==> src/rtl/fft_pkg.sv <==
// Shared constants and types for the FFT datapath complex-multiply stage.
package fft_pkg;

    localparam int DATA_W_DEF = 16;   // input component width
    localparam int FRAC_W_DEF = 14;   // fractional bits of the twiddle (Q1.14)
    localparam int OUT_W_DEF  = 16;   // output component width after saturation
    localparam int TAG_W_DEF  = 4;    // sideband tag width
    localparam int LATENCY    = 4;    // enabled cycles from input transfer to out_valid

    // One complex sample at the default component width.
    typedef struct packed {
        logic signed [DATA_W_DEF-1:0] re;
        logic signed [DATA_W_DEF-1:0] im;
    } cplx_t;

endpackage

==> src/rtl/cmul_pipe_if.sv <==
// Valid/ready stream bundle for cmul_pipe: operand side and result side.
interface cmul_pipe_if import fft_pkg::*; #(
    parameter int DATA_W = DATA_W_DEF,
    parameter int OUT_W  = OUT_W_DEF,
    parameter int TAG_W  = TAG_W_DEF
);
    logic                     in_valid;
    logic                     in_ready;
    logic                     conj_b;
    logic signed [DATA_W-1:0] a_re;
    logic signed [DATA_W-1:0] a_im;
    logic signed [DATA_W-1:0] b_re;
    logic signed [DATA_W-1:0] b_im;
    logic [TAG_W-1:0]         in_tag;
    logic                     out_valid;
    logic                     out_ready;
    logic signed [OUT_W-1:0]  out_re;
    logic signed [OUT_W-1:0]  out_im;
    logic [TAG_W-1:0]         out_tag;
    logic                     out_sat;

    // Producer of operands and consumer of results.
    modport master (
        output in_valid, conj_b, a_re, a_im, b_re, b_im, in_tag, out_ready,
        input  in_ready, out_valid, out_re, out_im, out_tag, out_sat
    );

    // The multiplier itself.
    modport slave (
        input  in_valid, conj_b, a_re, a_im, b_re, b_im, in_tag, out_ready,
        output in_ready, out_valid, out_re, out_im, out_tag, out_sat
    );
endinterface

==> src/rtl/cmul_pipe_sat_round.sv <==
// Combinational round-half-up, arithmetic right shift by FRAC_W, and
// saturation to a signed OUT_W result with a saturation flag.
module sat_round #(
    parameter int IN_W   = 36,
    parameter int FRAC_W = 14,
    parameter int OUT_W  = 16
) (
    input  logic signed [IN_W-1:0]  din,
    output logic signed [OUT_W-1:0] dout,
    output logic                    sat
);
    // One guard bit so adding the rounding constant can never wrap.
    localparam int EXT_W = IN_W + 1;
    localparam logic [EXT_W-1:0] ONE  = {{(EXT_W-1){1'b0}}, 1'b1};
    localparam logic [EXT_W-1:0] HALF = ONE << (FRAC_W - 1);
    localparam logic signed [EXT_W-1:0] MAXV = $signed((ONE << (OUT_W - 1)) - ONE);
    localparam logic signed [EXT_W-1:0] MINV = -$signed(ONE << (OUT_W - 1));

    logic signed [EXT_W-1:0] din_x;
    logic signed [EXT_W-1:0] biased;
    logic signed [EXT_W-1:0] shifted;

    // Bias, shift, then clamp into the output range.
    always_comb begin
        din_x   = {din[IN_W-1], din};
        biased  = din_x + $signed(HALF);
        shifted = biased >>> FRAC_W;
        dout    = shifted[OUT_W-1:0];
        sat     = 1'b0;
        if (shifted > MAXV) begin
            dout = MAXV[OUT_W-1:0];
            sat  = 1'b1;
        end else if (shifted < MINV) begin
            dout = MINV[OUT_W-1:0];
            sat  = 1'b1;
        end
    end
endmodule

==> src/rtl/cmul_pipe.sv <==
// Four-stage pipelined fixed-point complex multiplier (3-multiplier Gauss
// form) with optional conjugation of b, round/saturate, valid/ready flow
// control and a sideband tag that follows each sample.
module cmul_pipe import fft_pkg::*; #(
    parameter int DATA_W = DATA_W_DEF,
    parameter int FRAC_W = FRAC_W_DEF,
    parameter int OUT_W  = OUT_W_DEF,
    parameter int TAG_W  = TAG_W_DEF
) (
    input logic       clk,
    input logic       rst,
    cmul_pipe_if.slave bus
);
    localparam int SUM_W  = DATA_W + 2;
    localparam int PROD_W = 2 * DATA_W + 3;
    localparam int FULL_W = 2 * DATA_W + 4;

    // Whole pipeline moves as one; a stalled result freezes every stage.
    logic en;
    logic v1_reg, v2_reg, v3_reg, v4_reg;

    assign en            = bus.out_ready | ~v4_reg;
    assign bus.in_ready  = en;
    assign bus.out_valid = v4_reg;

    // ---------------- S1 combinational: conjugate and pre-add ----------------
    logic signed [DATA_W:0]   b_im_w;
    logic signed [DATA_W:0]   bi_next;
    logic signed [SUM_W-1:0]  a_re_x, a_im_x, b_re_x, bi_x;
    logic signed [SUM_W-1:0]  s1_next, s2_next, s3_next;

    // Negation is done one bit wider so -(-2^(DATA_W-1)) stays exact.
    always_comb begin
        b_im_w  = {bus.b_im[DATA_W-1], bus.b_im};
        bi_next = bus.conj_b ? -b_im_w : b_im_w;
        a_re_x  = {{2{bus.a_re[DATA_W-1]}}, bus.a_re};
        a_im_x  = {{2{bus.a_im[DATA_W-1]}}, bus.a_im};
        b_re_x  = {{2{bus.b_re[DATA_W-1]}}, bus.b_re};
        bi_x    = {bi_next[DATA_W], bi_next};
        s1_next = a_re_x + a_im_x;
        s2_next = bi_x - b_re_x;
        s3_next = b_re_x + bi_x;
    end

    logic signed [SUM_W-1:0]  s1_reg, s2_reg, s3_reg;
    logic signed [DATA_W-1:0] a_re_reg, a_im_reg, b_re_reg;
    logic [TAG_W-1:0]         tag1_reg, tag2_reg, tag3_reg;

    // ---------------- S2 combinational: the three products ----------------
    logic signed [PROD_W-1:0] b_re_p, a_re_p, a_im_p, s1_p, s2_p, s3_p;
    logic signed [PROD_W-1:0] k1_next, k2_next, k3_next;
    logic signed [PROD_W-1:0] k1_reg, k2_reg, k3_reg;

    // Operands are sign-extended to the product width before multiplying.
    always_comb begin
        b_re_p  = {{(PROD_W-DATA_W){b_re_reg[DATA_W-1]}}, b_re_reg};
        a_re_p  = {{(PROD_W-DATA_W){a_re_reg[DATA_W-1]}}, a_re_reg};
        a_im_p  = {{(PROD_W-DATA_W){a_im_reg[DATA_W-1]}}, a_im_reg};
        s1_p    = {{(PROD_W-SUM_W){s1_reg[SUM_W-1]}}, s1_reg};
        s2_p    = {{(PROD_W-SUM_W){s2_reg[SUM_W-1]}}, s2_reg};
        s3_p    = {{(PROD_W-SUM_W){s3_reg[SUM_W-1]}}, s3_reg};
        k1_next = b_re_p * s1_p;
        k2_next = a_re_p * s2_p;
        k3_next = a_im_p * s3_p;
    end

    // ---------------- S3 combinational: post-add into full width ----------------
    logic signed [FULL_W-1:0] k1_f, k2_f, k3_f;
    logic signed [FULL_W-1:0] re_next, im_next;
    logic signed [FULL_W-1:0] full_reg [2];

    // re = k1 - k3, im = k1 + k2.
    always_comb begin
        k1_f    = {k1_reg[PROD_W-1], k1_reg};
        k2_f    = {k2_reg[PROD_W-1], k2_reg};
        k3_f    = {k3_reg[PROD_W-1], k3_reg};
        re_next = k1_f - k3_f;
        im_next = k1_f + k2_f;
    end

    // ---------------- S4 combinational: round and saturate (index 0 = re, 1 = im) ----------------
    logic signed [OUT_W-1:0] rnd [2];
    logic [1:0]              sat_flag;

    generate
        for (genvar gi = 0; gi < 2; gi++) begin : g_sat
            sat_round #(
                .IN_W   (FULL_W),
                .FRAC_W (FRAC_W),
                .OUT_W  (OUT_W)
            ) u_sat_round (
                .din  (full_reg[gi]),
                .dout (rnd[gi]),
                .sat  (sat_flag[gi])
            );
        end
    endgenerate

    // Datapath registers for S1..S3; only valid bits need clearing on reset.
    always_ff @(posedge clk) begin
        if (en) begin
            s1_reg      <= s1_next;
            s2_reg      <= s2_next;
            s3_reg      <= s3_next;
            a_re_reg    <= bus.a_re;
            a_im_reg    <= bus.a_im;
            b_re_reg    <= bus.b_re;
            tag1_reg    <= bus.in_tag;
            k1_reg      <= k1_next;
            k2_reg      <= k2_next;
            k3_reg      <= k3_next;
            tag2_reg    <= tag1_reg;
            full_reg[0] <= re_next;
            full_reg[1] <= im_next;
            tag3_reg    <= tag2_reg;
        end
    end

    logic signed [OUT_W-1:0] out_re_reg, out_im_reg;
    logic [TAG_W-1:0]        out_tag_reg;
    logic                    out_sat_reg;

    // Stage valid bits and the S4 output register; reset drops all in-flight samples.
    always_ff @(posedge clk) begin
        if (rst) begin
            v1_reg      <= 1'b0;
            v2_reg      <= 1'b0;
            v3_reg      <= 1'b0;
            v4_reg      <= 1'b0;
            out_re_reg  <= '0;
            out_im_reg  <= '0;
            out_tag_reg <= '0;
            out_sat_reg <= 1'b0;
        end else if (en) begin
            v1_reg      <= bus.in_valid;
            v2_reg      <= v1_reg;
            v3_reg      <= v2_reg;
            v4_reg      <= v3_reg;
            out_re_reg  <= rnd[0];
            out_im_reg  <= rnd[1];
            out_tag_reg <= tag3_reg;
            out_sat_reg <= |sat_flag;
        end
    end

    assign bus.out_re  = out_re_reg;
    assign bus.out_im  = out_im_reg;
    assign bus.out_tag = out_tag_reg;
    assign bus.out_sat = out_sat_reg;

endmodule

==> src/flat_wrapper.sv <==
// flat-port wrapper written by rule: the top's interface ports become plain ports
module cmul_pipe_flat import fft_pkg::*;
#(
    parameter int DATA_W = DATA_W_DEF,
    parameter int FRAC_W = FRAC_W_DEF,
    parameter int OUT_W  = OUT_W_DEF,
    parameter int TAG_W  = TAG_W_DEF
)
  (clk, rst, bus_in_valid, bus_conj_b, bus_a_re, bus_a_im, bus_b_re, bus_b_im, bus_in_tag, bus_out_ready, bus_in_ready, bus_out_valid, bus_out_re, bus_out_im, bus_out_tag, bus_out_sat);
  cmul_pipe_if #(.DATA_W(DATA_W), .OUT_W(OUT_W), .TAG_W(TAG_W)) bus_i ();
  input logic clk;
  input logic rst;
  input wire logic [$bits(bus_i.in_valid)-1:0] bus_in_valid;
  input wire logic [$bits(bus_i.conj_b)-1:0] bus_conj_b;
  input wire logic [$bits(bus_i.a_re)-1:0] bus_a_re;
  input wire logic [$bits(bus_i.a_im)-1:0] bus_a_im;
  input wire logic [$bits(bus_i.b_re)-1:0] bus_b_re;
  input wire logic [$bits(bus_i.b_im)-1:0] bus_b_im;
  input wire logic [$bits(bus_i.in_tag)-1:0] bus_in_tag;
  input wire logic [$bits(bus_i.out_ready)-1:0] bus_out_ready;
  output wire logic [$bits(bus_i.in_ready)-1:0] bus_in_ready;
  output wire logic [$bits(bus_i.out_valid)-1:0] bus_out_valid;
  output wire logic [$bits(bus_i.out_re)-1:0] bus_out_re;
  output wire logic [$bits(bus_i.out_im)-1:0] bus_out_im;
  output wire logic [$bits(bus_i.out_tag)-1:0] bus_out_tag;
  output wire logic [$bits(bus_i.out_sat)-1:0] bus_out_sat;
  assign bus_i.in_valid = bus_in_valid;
  assign bus_i.conj_b = bus_conj_b;
  assign bus_i.a_re = bus_a_re;
  assign bus_i.a_im = bus_a_im;
  assign bus_i.b_re = bus_b_re;
  assign bus_i.b_im = bus_b_im;
  assign bus_i.in_tag = bus_in_tag;
  assign bus_i.out_ready = bus_out_ready;
  assign bus_in_ready = bus_i.in_ready;
  assign bus_out_valid = bus_i.out_valid;
  assign bus_out_re = bus_i.out_re;
  assign bus_out_im = bus_i.out_im;
  assign bus_out_tag = bus_i.out_tag;
  assign bus_out_sat = bus_i.out_sat;
  cmul_pipe #(.DATA_W(DATA_W), .FRAC_W(FRAC_W), .OUT_W(OUT_W), .TAG_W(TAG_W)) u_core (.clk(clk), .rst(rst), .bus(bus_i));
endmodule
==> config.mk <==
export PLATFORM = ihp-sg13g2
export DESIGN_NAME = cmul_pipe_flat
export DESIGN_NICKNAME = d
export VERILOG_FILES = /design/src/rtl/fft_pkg.sv /design/src/rtl/cmul_pipe_if.sv /design/src/rtl/cmul_pipe_sat_round.sv /design/src/rtl/cmul_pipe.sv /design/src/flat_wrapper.sv
export SDC_FILE = /design/constraint.sdc
export NUM_CORES = 2
export LEC_CHECK = 0
export BUFFER_PORTS_ARGS = -buffer_cell sg13g2_buf_2
export CORE_MARGIN = 25
export CORE_UTILIZATION = 50
export CTS_CLUSTER_SIZE = 8
export DETAILED_ROUTE_END_ITERATION = 10
export PLACE_DENSITY = 0.65
export SYNTH_ARGS = -nofsm -noshare
export SYNTH_HDL_FRONTEND = slang
export SYNTH_HIERARCHICAL = 1
export SYNTH_SLANG_ARGS = --single-unit
==> constraint.sdc <==
create_clock -name clk -period 8.9 [get_ports clk]
set_input_delay 0 -clock clk [delete_from_list [all_inputs] [get_ports clk]]
set_output_delay 0 -clock clk [all_outputs]
set_load 0.01 [all_outputs]
==> results.md <==
- Status: complete, no violations
- Maxcap violations: 0
- Max-slew headroom at the worst pin: 75.4%
- Hold depth: 6
- Buffers on Ports: 111
- Boundary pin count: 112
- Worst R2R Path Depth: 36
- Gr usage total: 10.8%
- Die span in x: 509 um
- Max Freq: 177 MHz
- Crit path launch type: register
- DRT iter0 DRCs: 3010
- # Taps: 0
- Vias in the first global route: 54600
- Worst r2r src: u_core/s3_reg[2]
- Worst path slowest cell: o21ai_1
- Synth warn: 6
- CTS tree: built
- Final setup viols: 0
- Residual DRC count: 0
- Minimum clock period: 5.66 ns
- Pins over their fanout limit: 0
- Slowest stage delay, CP: 0.26 ns
- Sum of negative setup slack: 0 ns
- Avg Inst Size Synth: 11.1 um^2
- Hpwl dp: 191 mm
- Routed WL: 225 mm
- Layout area overhead: 0.222%
- Crit Path Max Fanout: 8
- Crit Reg-Reg Endpoint: u_core/k3_reg[33]
- Starting Density: 50.3%
- Post_cts resized: 0
- Cell Rows: 121
- Period Utilization, post-route: 63.6%
- Gr ovfl total: 0
- Mapped Area: 105000 um^2
- Gp weighted congestion: 0.510
- Reg-to-reg slack, setup: 3.24 ns
- Deepest clock path buffer count: 3
- Layout Nets: 9462
- Worst Path Required: 9.07 ns
- Die area: 259000 um^2
- Initial antenna violation count: 0
- Worst-Margin Slew: 0.617 ns
- Critical path arrival: 5.83 ns
- Antenna cells: 0
- RSZ-0062 raised after global routing: no
- Final ANT Viol Nets: 0
- Total CTS buffers: 47
- Sequential Area: 14500 um^2
- Avg Vias per Cell: 6.13
- Clk pin slew, worst setup/hold paths: 0.03 ns
- Clk sink count: 297
- Crit. End Element: register
- Metal2 WL: 112 mm
- Routed wire length per instance: 23.9 um
- WL Metal4: 11.3 mm
- Via Count: 57600
- Filler cells: 13000
- Largest net degree at the start of global routing: 9
- CP most frequent cell: o21ai_1
- Worst Skew: 0.0139 ns
- Die Ht: 509 um
- Ratio of cells with drive above 1 in the final layout: 1.98%
- Util after Layout: 50.4%
- Syn Inst Count: 9476
- Clk root buf: buf_16
- Max reg flops: 44
- Count of final hold-check violations: 0
- Hold Crit Endpoint: u_core/s2_reg[16]
- Fin. max-slew vios: 0
- Latest clock arrival within the worst-skew pair: 0.30 ns
- CTS H-tree depth: 3
- Metal3 WL: 101 mm
- Multi-input logic area: 79600 um^2
- First-pass GRT wire length: 347 mm
- Core area: 210000 um^2
- WS Path Type: reg -> reg
- Drt pass-1 iters: 5
- HP Start: bus_b_im[15]
- Type of the tightest min-delay check: in -> reg
## layout make-up
type	instances	share of cell area [%]
Multi-Input combinational cell	7802	75.3
Sequential cell	297	13.8
Timing Repair Buffer	678	5.34
Clock buffer	50	2.15
Tie cell	297	2.04
Inverter	266	1.37
Clock inverter	2	0.0103
## worst max-delay path, delay by kind of cell, from the launching register on
kind | cells | cell delay (ns)
DFF | 1 | 0.23
and+or+nand+nor | 4 | 0.45
AOI/OAI and AO/OA | 20 | 2.74
buffers and inverters | 4 | 0.78
xor gates and xnor gates | 8 | 1.32
## placed cells by master, fill, tap and decap left out, types with 57 or more instances in the layout
master / n
a21oi_1: 624
nand3_1: 124
dlygate4sd3_1: 57
nand2b_1: 235
nor2_1: 738
nor2b_1: 149
and2_1: 270
o21ai_1: 1044
nand4_1: 103
buf_1: 510
a221oi_1: 67
or2_1: 254
inv_1: 268
xnor2_1: 1444
nor3_1: 91
tiehi: 297
xor2_1: 476
nand2_1: 1625
buf_2: 111
a21o_1: 201
a22oi_1: 139
mux2_1: 61
dfrbpq_1: 297
## through the flow
step | hold WS [ns] | worst slack, ns | std cells | instance area (um^2)
5_1_grt | 0.0526 | 2.68 | 9392 | 106000
2_1_floorplan | 0.0956 | 4.55 | 9772 | 108000
4_1_cts | 0.0119 | 3.31 | 9392 | 106000
3_3_place_gp | 0.179 | 3.44 | 9283 | 102000
6_report | 0.149 | 3.24 | 9392 | 106000
3_5_place_dp | 0.194 | 3.38 | 9283 | 102000
## worst max-delay path by stage
stage                       start                end  slack (ns)  cells past startpoint
5_1_grt          u_core/s3_reg[2]  u_core/k3_reg[33]        2.68                     36
6_report         u_core/s3_reg[2]  u_core/k3_reg[33]        3.24                     36
4_1_cts          u_core/s3_reg[2]  u_core/k3_reg[33]        3.31                     36
3_3_place_gp     u_core/s3_reg[2]  u_core/k3_reg[33]        3.44                     34
2_1_floorplan  u_core/a_im_reg[4]  u_core/k3_reg[33]        4.55                     41
3_5_place_dp     u_core/s3_reg[2]  u_core/k3_reg[33]        3.38                     34
## metal layers
layer,vias up,part of all wire [%],GRT usage [%]
Metal2,25900,50,25.4
Metal4,25,5.0,0.423
Metal5,-,0.087,0
Metal1,30100,-,-
Metal3,1584,45,18.1
## repair_timing
item / 4_1_cts / 5_1_grt
hold endpoints to repair: 96 / 0
setup buffers: 0 / 0
hold buffers: 57 / 0
Power is left out: the tool's default activity adds up to more than one toggle a clock period on the data nets, which glitch-free logic cannot reach.
